===== config.mk =====
export PLATFORM = asap7
export DESIGN_NAME = read_iq_flat
export DESIGN_NICKNAME = d
export VERILOG_FILES = /design/src/rtl/read_iq_if.sv /design/src/rtl/read_iq.sv /design/src/flat_wrapper.sv
export SDC_FILE = /design/constraint.sdc
export NUM_CORES = 1
export LEC_CHECK = 0
export BUFFER_PORTS_ARGS = -buffer_cell BUFx2_ASAP7_75t_R
export CAP_MARGIN = 20
export CELL_PAD_IN_SITES_DETAIL_PLACEMENT = 2
export CELL_PAD_IN_SITES_GLOBAL_PLACEMENT = 2
export CORE_MARGIN = 0.5
export CORE_UTILIZATION = 37
export CORNER = BC
export CTS_BUF_LIST = BUFx4_ASAP7_75t_R BUFx8_ASAP7_75t_R
export CTS_CLUSTER_DIAMETER = 8
export DETAILED_ROUTE_END_ITERATION = 16
export PLACE_DENSITY_LB_ADDON = 0.1
export SETUP_SLACK_MARGIN = 40.0
export SYNTH_ARGS = -nofsm -noshare
export SYNTH_HDL_FRONTEND = slang
export SYNTH_SLANG_ARGS = --single-unit

===== constraint.sdc =====
# times in ps, capacitances in fF
create_clock -name clock -period 200 [get_ports clock]
set_input_delay 40 -clock clock [delete_from_list [all_inputs] [get_ports clock]]
set_output_delay 40 -clock clock [all_outputs]
set_load 0.5 [all_outputs]

===== src/rtl/read_iq_if.sv =====
// Handshake bundle between read_iq, the upstream raw-IQ FIFO and the two FIR input FIFOs.
interface read_iq_if #(
  parameter int DATA_SIZE = 32,
  parameter int BYTE_SIZE = 8
);
  logic [BYTE_SIZE-1:0] in_dout;
  logic                 in_empty;
  logic                 in_rd_en;
  logic [DATA_SIZE-1:0] i_out_din;
  logic                 i_out_full;
  logic                 i_out_wr_en;
  logic [DATA_SIZE-1:0] q_out_din;
  logic                 q_out_full;
  logic                 q_out_wr_en;

  modport slave (
    input  in_dout, in_empty, i_out_full, q_out_full,
    output in_rd_en, i_out_din, i_out_wr_en, q_out_din, q_out_wr_en
  );

  modport master (
    output in_dout, in_empty, i_out_full, q_out_full,
    input  in_rd_en, i_out_din, i_out_wr_en, q_out_din, q_out_wr_en
  );
endinterface


===== src/rtl/read_iq.sv =====
// Assembles I_lo, I_hi, Q_lo, Q_hi bytes into sign-extended I/Q samples for the FIR FIFOs.
// Optional feature macro READ_IQ_QUANTIZE_EN: when defined, samples are left-shifted by BITS.
module read_iq #(
  parameter int DATA_SIZE = 32,
  parameter int BYTE_SIZE = 8,
  parameter int BITS      = 10
) (
  input  logic       clock,
  input  logic       reset,
  read_iq_if.slave   bus
);

  localparam int PAIR_W = 2 * BYTE_SIZE;
`ifdef READ_IQ_QUANTIZE_EN
  localparam int SHIFT_AMT = BITS;
`else
  localparam int SHIFT_AMT = (BITS > 0) ? 0 : 0;
`endif

  typedef enum logic [2:0] {
    S_I_LO  = 3'd0,
    S_I_HI  = 3'd1,
    S_Q_LO  = 3'd2,
    S_Q_HI  = 3'd3,
    S_WRITE = 3'd4
  } state_t;

  state_t               state_q, state_d;
  logic [BYTE_SIZE-1:0] i_lo_q, i_lo_d;
  logic [BYTE_SIZE-1:0] i_hi_q, i_hi_d;
  logic [BYTE_SIZE-1:0] q_lo_q, q_lo_d;
  logic [DATA_SIZE-1:0] i_out_din_q, i_out_din_d;
  logic [DATA_SIZE-1:0] q_out_din_q, q_out_din_d;
  logic                 rd_en_s;
  logic                 wr_en_s;

  function automatic logic [DATA_SIZE-1:0] shape(input logic [PAIR_W-1:0] pair);
    logic [DATA_SIZE-1:0] ext;
    ext   = DATA_SIZE'(signed'(pair));
    shape = ext << SHIFT_AMT;
  endfunction

  // Strobes are gated by reset so nothing pops or writes while reset is held.
  always_comb begin
    rd_en_s     = reset && (state_q != S_WRITE) && !bus.in_empty;
    wr_en_s     = reset && (state_q == S_WRITE) && !bus.i_out_full && !bus.q_out_full;
    state_d     = state_q;
    i_lo_d      = i_lo_q;
    i_hi_d      = i_hi_q;
    q_lo_d      = q_lo_q;
    i_out_din_d = i_out_din_q;
    q_out_din_d = q_out_din_q;
    case (state_q)
      S_I_LO: begin
        if (rd_en_s) begin
          i_lo_d  = bus.in_dout;
          state_d = S_I_HI;
        end else begin
          state_d = S_I_LO;
        end
      end
      S_I_HI: begin
        if (rd_en_s) begin
          i_hi_d  = bus.in_dout;
          state_d = S_Q_LO;
        end else begin
          state_d = S_I_HI;
        end
      end
      S_Q_LO: begin
        if (rd_en_s) begin
          q_lo_d  = bus.in_dout;
          state_d = S_Q_HI;
        end else begin
          state_d = S_Q_LO;
        end
      end
      S_Q_HI: begin
        // Q_hi goes straight into the output register, no holding byte needed.
        if (rd_en_s) begin
          i_out_din_d = shape({i_hi_q, i_lo_q});
          q_out_din_d = shape({bus.in_dout, q_lo_q});
          state_d     = S_WRITE;
        end else begin
          state_d = S_Q_HI;
        end
      end
      S_WRITE: begin
        if (wr_en_s) begin
          state_d = S_I_LO;
        end else begin
          state_d = S_WRITE;
        end
      end
      default: state_d = S_I_LO;
    endcase
  end

  always_ff @(posedge clock or negedge reset) begin
    if (!reset) begin
      state_q     <= S_I_LO;
      i_lo_q      <= '0;
      i_hi_q      <= '0;
      q_lo_q      <= '0;
      i_out_din_q <= '0;
      q_out_din_q <= '0;
    end else begin
      state_q     <= state_d;
      i_lo_q      <= i_lo_d;
      i_hi_q      <= i_hi_d;
      q_lo_q      <= q_lo_d;
      i_out_din_q <= i_out_din_d;
      q_out_din_q <= q_out_din_d;
    end
  end

  assign bus.in_rd_en    = rd_en_s;
  assign bus.i_out_wr_en = wr_en_s;
  assign bus.q_out_wr_en = wr_en_s;
  assign bus.i_out_din   = i_out_din_q;
  assign bus.q_out_din   = q_out_din_q;

endmodule


===== src/flat_wrapper.sv =====
// flat-port wrapper written by rule: the top's interface ports become plain ports
module read_iq_flat 
#(
  parameter int DATA_SIZE = 32,
  parameter int BYTE_SIZE = 8,
  parameter int BITS      = 10
)
  (clock, reset, bus_in_dout, bus_in_empty, bus_i_out_full, bus_q_out_full, bus_in_rd_en, bus_i_out_din, bus_i_out_wr_en, bus_q_out_din, bus_q_out_wr_en);
  read_iq_if #(.DATA_SIZE(DATA_SIZE), .BYTE_SIZE(BYTE_SIZE)) bus_i ();
  input  logic clock;
  input  logic reset;
  input wire logic [$bits(bus_i.in_dout)-1:0] bus_in_dout;
  input wire logic [$bits(bus_i.in_empty)-1:0] bus_in_empty;
  input wire logic [$bits(bus_i.i_out_full)-1:0] bus_i_out_full;
  input wire logic [$bits(bus_i.q_out_full)-1:0] bus_q_out_full;
  output wire logic [$bits(bus_i.in_rd_en)-1:0] bus_in_rd_en;
  output wire logic [$bits(bus_i.i_out_din)-1:0] bus_i_out_din;
  output wire logic [$bits(bus_i.i_out_wr_en)-1:0] bus_i_out_wr_en;
  output wire logic [$bits(bus_i.q_out_din)-1:0] bus_q_out_din;
  output wire logic [$bits(bus_i.q_out_wr_en)-1:0] bus_q_out_wr_en;
  assign bus_i.in_dout = bus_in_dout;
  assign bus_i.in_empty = bus_in_empty;
  assign bus_i.i_out_full = bus_i_out_full;
  assign bus_i.q_out_full = bus_q_out_full;
  assign bus_in_rd_en = bus_i.in_rd_en;
  assign bus_i_out_din = bus_i.i_out_din;
  assign bus_i_out_wr_en = bus_i.i_out_wr_en;
  assign bus_q_out_din = bus_i.q_out_din;
  assign bus_q_out_wr_en = bus_i.q_out_wr_en;
  read_iq #(.DATA_SIZE(DATA_SIZE), .BYTE_SIZE(BYTE_SIZE), .BITS(BITS)) u_core (.clock(clock), .reset(reset), .bus(bus_i));
endmodule

===== asap7_excerpts/config.mk =====
# Excerpt of asap7/config.mk
# A value set with ?= is a default, which the design's own settings replace.
export DONT_USE_CELLS          = *x1p*_ASAP7* *xp*_ASAP7*
export DONT_USE_CELLS          += SDF* ICG*
export IO_PLACER_H             ?= M4
export IO_PLACER_V             ?= M5
export MIN_ROUTING_LAYER       ?= M2
export MIN_CLK_ROUTING_LAYER   ?= M4
export MAX_ROUTING_LAYER       ?= M7

===== asap7_excerpts/tech.lef =====
# Excerpt of asap7/lef/asap7_tech_1x_201209.lef
LAYER M2
  TYPE ROUTING ;
  DIRECTION HORIZONTAL ;
  WIDTH 0.018 ;
  PITCH 0.045 0.036 ;
END M2
LAYER M3
  TYPE ROUTING ;
  DIRECTION VERTICAL ;
  PITCH 0.036 ;
  WIDTH 0.018 ;
END M3
LAYER M4
  TYPE ROUTING ;
  DIRECTION HORIZONTAL ;
  PITCH 0.048 ;
  WIDTH 0.024 ;
END M4
LAYER M5
  TYPE ROUTING ;
  DIRECTION VERTICAL ;
  PITCH 0.048 ;
  WIDTH 0.024 ;
END M5
LAYER M6
  TYPE ROUTING ;
  DIRECTION HORIZONTAL ;
  PITCH 0.064 ;
  WIDTH 0.032 ;
END M6
LAYER M7
  TYPE ROUTING ;
  DIRECTION VERTICAL ;
  PITCH 0.064 ;
  WIDTH 0.032 ;
  TYPE ROUTING ;
  DIRECTION VERTICAL ;
END M7
# Excerpt of asap7/lef/asap7sc7p5t_28_R_1x_220121a.lef
SITE asap7sc7p5t
  CLASS CORE ;
  SIZE 0.054 BY 0.270 ;
END asap7sc7p5t

===== asap7_excerpts/setRC.tcl =====
# Excerpt of asap7/setRC.tcl
# kohm/um and fF/um, for estimates until the routed wires are extracted.
set_layer_rc -layer M2 -resistance 4.62311E-02 -capacitance 1.84542E-01
set_layer_rc -layer M3 -resistance 3.63251E-02 -capacitance 1.53955E-01
set_layer_rc -layer M4 -resistance 2.03083E-02 -capacitance 1.89434E-01
set_layer_rc -layer M5 -resistance 1.93005E-02 -capacitance 1.71593E-01
set_layer_rc -layer M6 -resistance 1.18619E-02 -capacitance 1.76146E-01
set_layer_rc -layer M7 -resistance 1.25311E-02 -capacitance 1.47030E-01
set_wire_rc -signal -resistance 3.23151E-02 -capacitance 1.73323E-01
set_wire_rc -clock -resistance 5.13971E-02 -capacitance 1.44549E-01

===== asap7_excerpts/cells.lib =====
/* Parts of the Liberty data used for synthesis and timing (excerpt, values as in the source). It
   holds, for a selection of cell families, the type with the most total area after synthesis (run
   1). Some cells of the worst setup path after synthesis (run 1) are included. Delay tables are
   given for some arcs of that path. Where several tables fit an arc's edges, the slowest sets its
   delay; tables that set no delay on this path are left out. Further tables are examples, with
   their first few index points only. Units and nominal conditions, the same in each file, are given
   once. Everything else is left out. */
/* asap7/lib/NLDM/asap7sc7p5t_INVBUF_RVT_FF_nldm_220122.lib.gz */
library (asap7sc7p5t_INVBUF_RVT_FF_nldm_211120) {
  delay_model : table_lookup;
  capacitive_load_unit (1,ff);
  leakage_power_unit : "1pW";
  time_unit : "1ps";
  voltage_unit : "1V";
  nom_temperature : 0;
  nom_voltage : 0.77;
  operating_conditions (PVT_0P77V_0C) {
    process : 1;
    temperature : 0;
    voltage : 0.77;
  }
  lu_table_template (delay_template_7x7_x1) {
    variable_1 : input_net_transition;
    variable_2 : total_output_net_capacitance;
  }
  cell (BUFx2_ASAP7_75t_R) {
    area : 0.0729;
    leakage_power () {
      value : 86.9786;
    }
    pin (Y) {
      direction : output;
      function : "A";
      max_capacitance : 92.16;
    }
    pin (A) {
      direction : input;
      capacitance : 0.577042;
    }
  }
  cell (BUFx6f_ASAP7_75t_R) {
    area : 0.1458;
    pin (Y) {
      direction : output;
      function : "A";
      max_capacitance : 184.32;
      timing () {
        related_pin : "A";
        timing_sense : positive_unate;
        timing_type : combinational;
        cell_fall (delay_template_7x7_x1) {
          index_1 ("5, 10, 20, 40, 80, 160, 320");
          index_2 ("2.88, 5.76, 11.52, 23.04, 46.08, 92.16, 184.32");
          values ( \
            "11.6621, 13.293, 16.0337, 20.8956, 30.1405, 48.369, 84.7359", \
            "13.3651, 14.9841, 17.745, 22.5971, 31.841, 50.0699, 86.4332", \
            "16.4406, 18.0847, 20.795, 25.6444, 34.9128, 53.1437, 89.5148", \
            "20.8547, 22.59, 25.426, 30.38, 39.6808, 57.9089, 94.2168", \
            "27.0463, 28.9333, 31.9833, 37.1106, 46.4456, 64.7215, 101.006", \
            "35.7222, 37.8226, 41.1084, 46.4533, 55.8543, 74.0139, 110.301", \
            "48.2373, 50.5824, 54.2681, 60.1279, 69.7688, 87.9994, 124.265" \
          );
        }
      }
    }
    pin (A) {
      direction : input;
      capacitance : 1.33316;
    }
  }
  cell (INVx1_ASAP7_75t_R) {
    area : 0.04374;
    leakage_power () {
      value : 32.6162;
    }
    pin (Y) {
      direction : output;
      function : "!A";
      max_capacitance : 46.08;
    }
    pin (A) {
      direction : input;
      capacitance : 0.683716;
    }
  }
}
/* asap7/lib/NLDM/asap7sc7p5t_OA_RVT_FF_nldm_211120.lib.gz */
library (asap7sc7p5t_OA_RVT_FF_nldm_211120) {
  lu_table_template (delay_template_7x7_x1) {
    variable_1 : input_net_transition;
    variable_2 : total_output_net_capacitance;
  }
  cell (OA21x2_ASAP7_75t_R) {
    area : 0.10206;
    leakage_power () {
      value : 118.393;
    }
    pin (Y) {
      direction : output;
      function : "(A1 * B) + (A2 * B)";
      max_capacitance : 92.16;
      timing () {
        related_pin : "B";
        timing_sense : positive_unate;
        timing_type : combinational;
        when : "(A1 * !A2)";
        cell_rise (delay_template_7x7_x1) {
          index_1 ("5, 10, 20, 40, 80, 160, 320");
          index_2 ("1.44, 2.88, 5.76, 11.52, 23.04, 46.08, 92.16");
          values ( \
            "16.2206, 18.7715, 23.1502, 31.1067, 46.4611, 76.8978, 137.659", \
            "17.1387, 19.688, 24.067, 32.0298, 47.3849, 77.8255, 138.587", \
            "18.9316, 21.4773, 25.8598, 33.8223, 49.1643, 79.6105, 140.368", \
            "21.713, 24.3251, 28.7729, 36.8195, 52.1936, 82.6403, 143.418", \
            "25.7161, 28.3808, 32.8934, 40.9589, 56.4464, 86.9932, 147.727", \
            "31.0501, 33.8855, 38.5195, 46.6284, 62.1785, 92.6434, 153.608", \
            "37.5161, 40.666, 45.6937, 54.1401, 69.7116, 100.244, 161.192" \
          );
        }
      }
    }
    pin (A1) {
      direction : input;
      capacitance : 0.618357;
    }
    pin (A2) {
      direction : input;
      capacitance : 0.64849;
    }
    pin (B) {
      direction : input;
      capacitance : 0.636321;
    }
  }
}
/* asap7/lib/NLDM/asap7sc7p5t_SIMPLE_RVT_FF_nldm_211120.lib.gz */
library (asap7sc7p5t_SIMPLE_RVT_FF_nldm_250407) {
  cell (NAND2x1_ASAP7_75t_R) {
    area : 0.08748;
    cell_leakage_power : 73.0228;
    leakage_power () {
      value : 73.0228;
    }
    pin (Y) {
      direction : output;
      function : "(!A) + (!B)";
      max_capacitance : 46.08;
    }
    pin (A) {
      direction : input;
      capacitance : 1.07898;
    }
    pin (B) {
      direction : input;
      capacitance : 1.08055;
    }
  }
}
/* asap7/lib/NLDM/asap7sc7p5t_SEQ_RVT_FF_nldm_220123.lib */
library (asap7sc7p5t_SEQ_RVT_FF_nldm_220123) {
  lu_table_template (delay_template_7x7) {
    variable_1 : input_net_transition;
    variable_2 : total_output_net_capacitance;
  }
  power_lut_template (passive_power_template_7x1) {
    variable_1 : input_transition_time;
  }
  cell (DFFASRHQNx1_ASAP7_75t_R) {
    area : 0.37908;
    leakage_power () {
      value : 190.671;
    }
    pin (QN) {
      direction : output;
      function : "IQN";
      max_capacitance : 46.08;
      timing () {
        related_pin : "CLK";
        timing_sense : non_unate;
        timing_type : rising_edge;
        cell_rise (delay_template_7x7) {
          index_1 ("5, 10, 20, 40, 80, 160, 320");
          index_2 ("0.72, 1.44, 2.88, 5.76, 11.52, 23.04, 46.08");
          values ( \
            "36.9439, 40.4758, 46.3054, 55.9834, 72.4464, 103.23, 163.707", \
            "38.459, 42.001, 47.8334, 57.5094, 74.0094, 104.727, 165.441", \
            "41.1668, 44.7092, 50.5411, 60.2201, 76.7139, 107.432, 168.159", \
            "45.1073, 48.6359, 54.4694, 64.1477, 80.6348, 111.372, 172.001", \
            "50.24, 53.786, 59.6159, 69.2883, 85.7843, 116.456, 177.253", \
            "56.9003, 60.432, 66.263, 75.9417, 92.3965, 123.158, 183.723", \
            "64.9872, 68.507, 74.3301, 83.9773, 100.474, 131.281, 191.669" \
          );
        }
      }
    }
    pin (CLK) {
      direction : input;
      capacitance : 0.503152;
      internal_power () {
        when : "(!D * !RESETN * !SETN * !QN)";
        rise_power (passive_power_template_7x1) {
          index_1 ("5, 10");
          values ( \
            "0.3345, 0.32966" \
          );
        }
      }
    }
    pin (D) {
      direction : input;
      capacitance : 0.623429;
    }
    pin (RESETN) {
      direction : input;
      capacitance : 0.802909;
    }
    pin (SETN) {
      direction : input;
      capacitance : 1.16446;
    }
    ff (IQN,IQNN) {
      clear : "!SETN";
      clocked_on : "CLK";
      next_state : "!D";
      preset : "!RESETN";
    }
  }
}

* Cells and area after synthesis (run 1), for the excerpt's cell types
Cells by type:
- DFFASRHQNx1 | count 59, area 22.366 um^2
- OA21x2 | count 48, area 4.899 um^2
- NAND2x1 | count 49, area 4.287 um^2
- BUFx2 | count 35, area 2.552 um^2
- INVx1 | count 35, area 1.531 um^2
- BUFx6f | count 7, area 1.021 um^2
- other types (14) | count 39, area 4.418 um^2
- all cells | count 272, area 41.072 um^2

* Slew, load and delay along the worst setup path after synthesis (run 1)
Ideal clock, no wire load.
Launch: kind reg2reg, clock arrival at the launching flip-flop 0.0 ps
Arc by arc:
- DFFASRHQNx1 | timing arc CLK -> QN, transitions rise -> rise, slew at the input 0.0 ps, load capacitance 7.14 fF, arc delay 58.4 ps, output arrival 58.4 ps
- INVx4 | timing arc A -> Y, transitions rise -> fall, slew at the input 51.6 ps, load capacitance 2.35 fF, arc delay 8.8 ps, output arrival 67.2 ps
- OR5x1 | timing arc A -> Y, transitions fall -> fall, slew at the input 12.0 ps, load capacitance 1.33 fF, arc delay 29.0 ps, output arrival 96.2 ps
- BUFx6f | timing arc A -> Y, transitions fall -> fall, slew at the input 14.9 ps, load capacitance 9.08 fF, arc delay 18.1 ps, output arrival 114.3 ps
- BUFx12f | timing arc A -> Y, transitions fall -> fall, slew at the input 11.3 ps, load capacitance 7.35 fF, arc delay 14.7 ps, output arrival 129.0 ps
- NAND2x1 | timing arc B -> Y, transitions fall -> rise, slew at the input 7.3 ps, load capacitance 0.64 fF, arc delay 6.7 ps, output arrival 135.7 ps
- OA21x2 | timing arc B -> Y, transitions rise -> rise, slew at the input 12.9 ps, load capacitance 0.62 fF, arc delay 16.2 ps, output arrival 151.9 ps
At the end point: data arrival time 151.9 ps, data required time 185.4 ps, slack 33.4 ps

==> impl_metrics.py, run 1 <==
metrics = {
    "timing": {
        "timing_max_transition_violations_final": 0,
        "worst-slew-pin-transition_ps": 145,
        "grt_setup_unrepaired": "true",
        "clock-skew-final_ps": 2.57,
        "post-route-worst-setup-slack_ps": 8.08,
        "post_layout_min_period_ps": 192,
        "slew_headroom_pct": 54.8,
        "timing.setup.tns_ps": 0,
        "hold_violations": 0,
        "final-setup-viol-count": 0,
        "fmax_mhz": 5210,
        "final.period_utilization_pct": 96.0,
    },
    "yosys": {
        "synth.cell_area_um2": 41.1,
        "synth_cells": 272,
        "synth.ff_latch_count": 59,
        "ys_types": 20,
        "yosysWarnings": 1,
        "synth_sequential_area_ratio_pct": 54.5,
        "postSynthAreaPerCell_um2": 0.151,
    },
    "route": {
        "wl_m2_um": 363,
        "routed_m3_length_um": 494,
        "detailroute.wirelength.m4_um": 61,
        "detail_route.drc_violations": 0,
        "avgViaCountPerCell": 5.68,
        "first_pass_iters": 3,
        "detail_route.wirelength_um": 966,
        "wl_per_cell_um": 1.93,
        "via_count": 2847,
        "antenna_violating_nets_post_route": 0,
        "drt-initial-drc-count": 40,
    },
    "power_and_ir_drop": {
        "sw_share_pct": 31.4,
        "total_power_w": 0.00242,
        "seqPwrFrac_pct": 39.1,
        "vdd.ir_drop.worst_uv": 12600,
        "clock_group_share_of_total_power_pct": 13.0,
        "leakagePower_nw": 33.3,
        "cellPowerDensity_mw_per_mm2": 42400,
        "cell_internal_pwr_w": 0.00166,
        "p_switching_w": 0.000758,
        "part_of_the_power_in_combinational_logic_pct": 47.9,
    },
    "cells_and_area": {
        "final_core_utilization_pct": 53.1,
        "fraction_of_final_layout_cells_with_drive_strength_greater_than_1_pct": 53.9,
        "final_nets": 434,
        "area_growth_syn_to_layout_pct": 38.8,
        "antenna_cells": 0,
    },
    "critical_path": {
        "r2r-end": "u_core.bus.i_out_din[9]",
        "timing.rr.start": "u_core.state_q[0]",
        "critical_path.max_fanout": 3,
        "timing.critical_path.required_ps": 160,
        "worstPathArrival_ps": 152,
        "timing.critical_path.from_type": "flop",
        "regToRegSetupSlack_ps": 17,
        "end_kind": "output pin",
        "critical_path.n_buffers_inverters": 2,
        "timing.reg2reg.worst_path_depth": 7,
        "crit_start": "u_core.state_q[1]",
        "cp_top_family": "flip-flops",
        "cpMaxStageDelayCell": "DFFASRHQNx1",
        "slowest_delay_ps": 49,
        "critical_path_class": "reg2out",
        "timing.critical_path.cells": "NAND2x1 > OR3x1 > INVx1 > BUFx2",
    },
    "cts": {
        "clk_transition_reported_paths_ps": 15,
        "insertion_delay_ps": 45,
        "tritoncts": "built",
        "numCtsBuffers": 9,
        "cts.sinks": 59,
        "cts-root-buf": "BUFx4",
        "cts_max_level": 3,
        "clockBufferDepth": 2,
    },
    "placed_design": {
        "gp_congestion": 0.504,
        "io_buffers": 79,
        "pre_cts_slack_ps": 16.3,
        "dp.final_hpwl_um": 552,
    },
    "grt": {
        "via_count_of_the_first_global_routing_pass": 2782,
        "grt_usage_pct": 8.45,
        "grt_remaining_overflow": 0,
        "grt_start_max_net_pins": 57,
        "global_route_wire_length_before_repair_um": 1390,
    },
    "floorplanning": {
        "core.rowCount": 38,
        "fp.dieArea_um2": 133,
        "top_level_ports": 80,
        "fp.dieW_um": 11.5,
        "dieHeight_um": 11.5,
        "initial_utilization_pct": 38.2,
        "floorplan.core_area_um2": 107,
    },
    "min_path": {
        "hold_class": "in2async",
    },
    "run_status": {
        "status": "completed",
    },
    "run": {
        "cap_viol_max_count": 0,
    },
}
-- Yosys cell counts --
cell type     n  area (um^2)
DFFASRHQNx1  59         22.4
NAND2x1      49         4.29
OA21x2       48         4.90
BUFx2        35         2.55
INVx1        35         1.53
AO21x1       10        0.875
AND2x2        9        0.787
BUFx6f        7         1.02
BUFx12f       4         1.05
OR3x1         3        0.262
OR5x1         3        0.350
INVx2         2        0.117
AND3x1        1       0.0875
AND5x2        1        0.292
INVx4         1       0.0875
NOR2x1        1       0.0875
OA211x2       1        0.117
OR4x1         1        0.102
TIEHIx1       1       0.0437
XNOR2x2       1        0.160
-- kinds of logic after synthesis --
| group | count (synthesis) | share of synthesized area [%] |
|---|---|---|
| AND/OR/NAND/NOR | 68 | 15.2 |
| buffers and inverters | 84 | 15.5 |
| XOR/XNOR | 1 | 0.390 |
| AO/OA/AOI/OAI | 59 | 14.3 |
| other | 1 | 0.106 |
| flip-flops | 59 | 54.5 |
-- per-stage QoR --
step | cell area, um^2 | std cells | hold slack, ps
after CTS | 54.2 | 486 | 6.98
after floorplan | 43.7 | 330 | 23.1
after global placement | 47.7 | 445 | 45.7
final | 57.0 | 501 | 8.19
after detailed placement | 47.7 | 445 | 45.5
after global routing | 57.0 | 501 | 6.11
-- flip-flops by register name, summed over array words and instances (netlist names) --
register              flops
u_core.bus.i_out_din     16
u_core.bus.q_out_din     16
u_core.i_hi_q             8
u_core.i_lo_q             8
u_core.q_lo_q             8
u_core.state_q            3
-- worst max-delay path by stage --
stage                        to  slack [ps]  cells past startpoint
2_1_floorplan  u_core.i_hi_q[5]          34                      6
3_3_place_gp   u_core.q_lo_q[6]          19                      6
3_5_place_dp   u_core.q_lo_q[2]          16                      6
4_1_cts         bus_q_out_wr_en           2                      4
5_1_grt         bus_q_out_wr_en           3                      4
6_report        bus_i_out_wr_en           8                      4
-- worst reg2reg max path: stages (launching register included) --
cell,delay [ps]
DFFASRHQNx1,46
BUFx3,20
INVx3,7
AND5x2,38
BUFx6f,17
BUFx6f,12
BUFx12f,12
OA21x2,17
-- layer usage --
layer  share of wire [%]  GRT usage, %  vias up
M7                     0             0        -
M6                     0             0        0
M5                   4.8          3.80        0
M4                   6.3          3.20       70
M3                    51          16.4      143
M2                    38          18.4     1584
M1                     -             -     1050
-- power by group through the flow --
stage | combinational, W | sequential, W | clock [W]
global placement | 0.000842 | 0.000923 | 0
CTS | 0.000997 | 0.000945 | 0.000318
detailed placement | 0.000854 | 0.000928 | 0
global route | 0.00122 | 0.000959 | 0.000331
finish | 0.00116 | 0.000945 | 0.000314
floorplan | 0.000683 | 0.000910 | 0
-- cell type report --
cell class              instances  area, um^2
multi-input cells             128        14.0
clock buffers                  12        1.30
flip-flops and latches         59        22.4
fillers                       738        50.5
repair buffers                120        12.1
tie cells                      59        2.58
repair inverters                6       0.467
clock inverters                 3       0.175
well taps                      76        2.22
inverters                      38        1.85
-- repair_timing --
item	in CTS	in global routing
cloned	10	3
resized for setup	73	53
pin swaps	4	8
setup buffers	15	12
hold endpoints to repair	3	0
hold buffers	1	0
setup endpoints to repair	89	95
-- cells in the final DEF, fill, tap and decap left out, types with 2 or more instances in the layout --
cell type,count
DFFASRHQNx1,59
BUFx4,11
BUFx3,47
OR3x1,3
AND2x4,8
BUFx2,45
BUFx12f,5
INVx3,3
INVx1,32
TIEHIx1,59
NAND2x2,21
INVx4,4
OA21x2,48
BUFx6f,23
OR5x1,2
NAND2x1,28
INVx2,7
AO21x1,10
No activity file was read; power rests on OpenSTA's default activity.
==> run 2, diff against run 1 <==
--- a/config.mk
+++ b/config.mk
@@ -5,16 +5,16 @@
 export SDC_FILE = /design/constraint.sdc
 export NUM_CORES = 1
 export LEC_CHECK = 0
-export BUFFER_PORTS_ARGS = -buffer_cell BUFx2_ASAP7_75t_R
 export CAP_MARGIN = 20
 export CELL_PAD_IN_SITES_DETAIL_PLACEMENT = 2
 export CELL_PAD_IN_SITES_GLOBAL_PLACEMENT = 2
 export CORE_MARGIN = 0.5
-export CORE_UTILIZATION = 37
+export CORE_UTILIZATION = 40
 export CORNER = BC
 export CTS_BUF_LIST = BUFx4_ASAP7_75t_R BUFx8_ASAP7_75t_R
 export CTS_CLUSTER_DIAMETER = 8
 export DETAILED_ROUTE_END_ITERATION = 16
+export DONT_BUFFER_PORTS = 1
 export PLACE_DENSITY_LB_ADDON = 0.1
 export SETUP_SLACK_MARGIN = 40.0
 export SYNTH_ARGS = -nofsm -noshare
==> run 2 against run 1 <==
Register-to-register slack worse by 3 ps; wire length shrank 8.9%; first-iteration DRC count is 60% lower; clock skew increased by 0.98 ps; worst hold slack worse by 5.1 ps; combinational power down 34%; clock power rose by 11%; design area down 10%; critical path depth increased by 3; critical path type is now reg2reg.
==> impl_metrics.py, run 2 (same netlist as run 1, synthesis figures left out) <==
metrics = {
    "run_status": {
        "status": "completed",
    },
    "power_and_ir_drop": {
        "total_power_w": 0.00207,
        "vdd.ir_drop.worst_uv": 8400,
        "cellPowerDensity_mw_per_mm2": 40500,
        "leakagePower_nw": 29.4,
    },
    "run": {
        "cap_viol_max_count": 0,
    },
    "route": {
        "first_pass_iters": 3,
        "avgViaCountPerCell": 6.08,
        "antenna_violating_nets_post_route": 0,
        "via_count": 2523,
        "wl_per_cell_um": 2.12,
        "detail_route.drc_violations": 0,
        "drt-initial-drc-count": 16,
        "detail_route.wirelength_um": 880,
    },
    "floorplanning": {
        "core.rowCount": 37,
        "floorplan.core_area_um2": 100,
        "dieHeight_um": 11.1,
        "initial_utilization_pct": 40.9,
        "fp.dieW_um": 11.1,
        "fp.dieArea_um2": 124,
        "top_level_ports": 80,
    },
    "timing": {
        "fmax_mhz": 5400,
        "worst-slew-pin-transition_ps": 213,
        "clock-skew-final_ps": 3.55,
        "timing_max_transition_violations_final": 0,
        "timing.hold.ws_ps": 3.08,
        "post_layout_min_period_ps": 185,
        "final.period_utilization_pct": 92.7,
        "grt_setup_unrepaired": "true",
        "timing.setup.tns_ps": 0,
        "slew_headroom_pct": 33.5,
        "final-setup-viol-count": 0,
        "hold_violations": 0,
        "post-route-worst-setup-slack_ps": 14.7,
    },
    "placed_design": {
        "pre_cts_slack_ps": 29.0,
        "dpl.cell_count": 363,
        "dp.final_hpwl_um": 467,
        "io_buffers": 0,
        "gp_congestion": 0.511,
    },
    "cts": {
        "clockBufferDepth": 2,
        "cts.sinks": 59,
        "insertion_delay_ps": 46,
        "clk_transition_reported_paths_ps": 15,
        "cts-root-buf": "BUFx4",
        "tritoncts": "built",
        "numCtsBuffers": 9,
        "cts_max_level": 3,
    },
    "cells_and_area": {
        "final_nets": 350,
        "final-instance-count-excl-fill": 415,
        "area_growth_syn_to_layout_pct": 24.4,
        "final-seq-area_um2": 22.4,
        "area_used_by_multi_input_combinational_logic_um2": 15.0,
        "final.fill_count": 633,
        "layout.cells.most_common_list": "DFFASRHQNx1 (59), TIEHIx1 (59), OA21x2 (48), NAND2x2 (39), INVx1 (32)",
        "fraction_of_final_layout_cells_with_drive_strength_greater_than_1_pct": 47.5,
        "antenna_cells": 0,
    },
    "critical_path": {
        "timing.critical_path.from_type": "flop",
        "critical_path_class": "reg2reg",
        "critical_path.max_fanout": 6,
        "end_kind": "flop",
        "timing.critical_path.required_ps": 232,
        "regToRegSetupSlack_ps": 15,
        "worstPathArrival_ps": 217,
    },
    "grt": {
        "grt_usage_pct": 9.36,
        "grt_start_max_net_pins": 60,
        "grt_remaining_overflow": 0,
        "via_count_of_the_first_global_routing_pass": 2500,
        "global_route_wire_length_before_repair_um": 1370,
    },
    "min_path": {
        "hold_class": "in2reg",
    },
}
[run 2: cell count changes in the layout (fill, tap and decap cells not counted), sizes merged]
cell and change:
BUF -77, INV -7
[run 2: timing repair]
item / 4_1_cts / 5_1_grt
pin swaps: 5 / 8
gates resized for setup: 57 / 31
hold buffers: 9 / 0
cloned: 11 / 0
setup buffers: 14 / 3
endpoints found under the setup margin: 74 / 77
endpoints found under the hold margin: 83 / 0
[run 2: cell type report]
class	count	area share [%]
Multi-Input combinational cell	128	29.5
Sequential cell	59	43.8
Inverter	38	3.54
Timing Repair Buffer	42	10.7
Clock inverter	2	0.228
Clock buffer	13	3.03
Tap cell	74	4.22
Tie cell	59	5.05
[run 2: critical path, cell delays in order (launching register included)]
cell         delay, ps
DFFASRHQNx1         48
BUFx3               20
INVx3                7
AND5x2              37
BUFx6f              18
BUFx12f             13
AND2x4              14
AO21x1              11
[run 2: worst paths after layout]
kind                                          start                       end  depth (start not counted)
max in group asynchronous                     reset  u_core.bus.q_out_din[12]                          1
max reg2reg                       u_core.state_q[0]   u_core.bus.q_out_din[9]                          7
max                               u_core.state_q[0]   u_core.bus.q_out_din[9]                          7
min in group asynchronous                     reset  u_core.bus.i_out_din[11]                          1
min                                  bus_in_dout[6]  u_core.bus.q_out_din[14]                          2
min reg2reg                u_core.bus.q_out_din[13]  u_core.bus.q_out_din[13]                          2
[run 2: layer usage]
layer / vias to the layer above / wire [um] / global-route usage (%)
M1: 882 / - / -
M2: 1449 / 331 / 20.1
M3: 147 / 450 / 18.7
M4: 45 / 59 / 2.95
M5: 0 / 39 / 4.37
M6: 0 / 0 / 0
M7: - / 0 / 0
[run 2: power by group]
part           total, W  leakage [nW]  switching [W]  internal (W)
clock network  0.000347          1.28       0.000159      0.000189
registers      0.000963          7.19       0.000181      0.000781
logic          0.000760          20.9       0.000330      0.000430
total           0.00207          29.4       0.000670       0.00140
[run 2: per-stage QoR]
stage               utilization [%]  cell area [um^2]
CTS                            48.9              49.1
floorplan                         -              43.7
global placement               41.7              41.8
finish                         50.9              51.1
global route                   50.9              51.1
detailed placement             41.7              41.8
==> run 3, diff against run 2 <==
--- a/config.mk
+++ b/config.mk
@@ -16,7 +16,6 @@
 export DETAILED_ROUTE_END_ITERATION = 16
 export DONT_BUFFER_PORTS = 1
 export PLACE_DENSITY_LB_ADDON = 0.1
-export SETUP_SLACK_MARGIN = 40.0
 export SYNTH_ARGS = -nofsm -noshare
 export SYNTH_HDL_FRONTEND = slang
 export SYNTH_SLANG_ARGS = --single-unit
==> run 3 against run 2 <==
Count of clock-buffer cells in the layout unchanged; via count is 9.5% lower; die area did not move; critical path type is now reg2out; total power shrank 13%; first-iteration DRC count is 110% higher; register-to-register slack got worse by 4 ps.
==> impl_metrics.py, run 3 (same netlist as run 1, synthesis figures left out) <==
metrics = {
    "route": {
        "drt-initial-drc-count": 34,
        "wl_per_cell_um": 1.87,
        "first_pass_iters": 2,
        "antenna_violating_nets_post_route": 0,
        "via_count": 2283,
        "avgViaCountPerCell": 5.88,
        "detail_route.drc_violations": 0,
        "detail_route.wirelength_um": 727,
    },
    "power_and_ir_drop": {
        "leakagePower_nw": 19.8,
        "vdd.ir_drop.worst_uv": 7090,
        "total_power_w": 0.00181,
        "cellPowerDensity_mw_per_mm2": 41100,
    },
    "floorplanning": {
        "floorplan.core_area_um2": 100,
        "dieHeight_um": 11.1,
        "core.rowCount": 37,
        "initial_utilization_pct": 40.9,
        "fp.dieW_um": 11.1,
        "fp.dieArea_um2": 124,
        "top_level_ports": 80,
    },
    "cells_and_area": {
        "fraction_of_final_layout_cells_with_drive_strength_greater_than_1_pct": 29.6,
        "layout.cells.most_common_list": "DFFASRHQNx1 (59), TIEHIx1 (59), NAND2x1 (49), OA21x2 (48), INVx1 (35)",
        "final-instance-count-excl-fill": 388,
        "final.fill_count": 620,
        "final_nets": 325,
        "antenna_cells": 0,
        "area_growth_syn_to_layout_pct": 7.17,
    },
    "grt": {
        "grt_remaining_overflow": 0,
        "groute.layer.m2.usage_pct": 17.3,
        "gr_util_m3_pct": 14.1,
        "grt_start_max_net_pins": 60,
        "global_route_wire_length_before_repair_um": 1140,
        "grt_usage_pct": 7.54,
        "grt_busiest_layer": "M2",
        "globalRoutem4Util_pct": 3.57,
        "via_count_of_the_first_global_routing_pass": 2167,
    },
    "timing": {
        "grt_setup_unrepaired": "false",
        "timing.setup.tns_ps": 0,
        "worst-slew-pin-transition_ps": 196,
        "clock-skew-final_ps": 2.35,
        "timing_max_transition_violations_final": 0,
        "final-setup-viol-count": 0,
        "fmax_mhz": 5210,
        "timing.hold.ws_ps": 7.65,
        "hold_violations": 0,
        "final.period_utilization_pct": 95.9,
        "slew_headroom_pct": 38.6,
        "post_layout_min_period_ps": 192,
    },
    "critical_path": {
        "regToRegSetupSlack_ps": 11,
        "worstPathArrival_ps": 152,
        "timing.rr.start": "u_core.state_q[1]",
        "critical_path_class": "reg2out",
        "critical_path.max_fanout": 4,
        "r2r-end": "u_core.bus.i_out_din[3]",
        "timing.critical_path.from_type": "flop",
        "timing.reg2reg.worst_path_depth": 4,
        "timing.critical_path.required_ps": 160,
        "end_kind": "output pin",
    },
    "cts": {
        "cts_resized": 0,
        "clk_transition_reported_paths_ps": 14,
        "numCtsBuffers": 9,
        "cts.sinks": 59,
        "cts-root-buf": "BUFx4",
        "tritoncts": "built",
        "cts.repair_timing.setup_buffer_count": 0,
        "insertion_delay_ps": 44,
        "cts_max_level": 3,
        "clockBufferDepth": 2,
    },
    "placed_design": {
        "io_buffers": 0,
        "gp_congestion": 0.525,
        "dp.final_hpwl_um": 468,
        "dpl.cell_count": 366,
    },
    "run": {
        "cap_viol_max_count": 0,
    },
    "min_path": {
        "hold_class": "in2reg",
        "hold_start": "bus_in_dout[5]",
        "holdPathEnd": "u_core.bus.q_out_din[13]",
        "min_delay_path_depth": 2,
    },
    "run_status": {
        "status": "completed",
    },
}
[run 3: repair_timing]
| action | 4_1_cts | 5_1_grt |
|---|---|---|
| hold buffers | 9 | 0 |
| setup endpoints to repair | 0 | 0 |
| endpoints found under the hold margin | 83 | 0 |
[run 3: how the worst max path moves through the flow]
stage	slack (ps)	startpoint	depth (start not counted)	endpoint
after floorplan	33	u_core.state_q[2]	6	u_core.i_hi_q[5]
after global placement	19	u_core.state_q[1]	4	u_core.bus.i_out_din[4]
after detailed placement	15	u_core.state_q[1]	4	u_core.bus.i_out_din[3]
after CTS	7	u_core.state_q[2]	3	bus_q_out_wr_en
after global routing	3	u_core.state_q[0]	4	bus_q_out_wr_en
final	8	u_core.state_q[0]	4	bus_q_out_wr_en
[run 3: area by class of cell]
| type | instances | area, um^2 | area share [%] |
|---|---|---|---|
| Clock buffer | 13 | 1.40 | 3.18 |
| Timing Repair Buffer | 17 | 1.47 | 3.35 |
| Sequential cell | 59 | 22.4 | 50.8 |
| Tie cell | 59 | 2.58 | 5.86 |
| Multi-Input combinational cell | 128 | 12.3 | 28.0 |
| Inverter | 38 | 1.74 | 3.94 |
| Tap cell | 74 | 2.16 | 4.90 |
[run 3: critical path, stage by stage, from the launching register on]
cell and delay (ps):
DFFASRHQNx1 45, BUFx3 18, NAND2x1 12, OR3x1 23
INVx1 8
[run 3: per-layer routing]
metal,wire length [um],vias to the layer above
M1,-,830
M2,302,1291
M3,335,103
M4,58,56
M5,31,3
M6,0,0
M7,0,-
[run 3: metrics by stage]
| step | worst slack [ps] | utilization, % | cell area, um^2 |
|---|---|---|---|
| after CTS | 7.38 | 43.9 | 44.0 |
| after detailed placement | 15.3 | 41.8 | 42.0 |
| final | 8.12 | 43.9 | 44.0 |
| after global routing | 2.51 | 43.9 | 44.0 |
| after global placement | 18.6 | 41.8 | 42.0 |
| after floorplan | 33.4 | - | 43.6 |
[run 3: where the power goes]
group,switching [W],internal [W]
clock,0.000145,0.000164
sequential,0.000125,0.000781
combinational,0.000279,0.000313
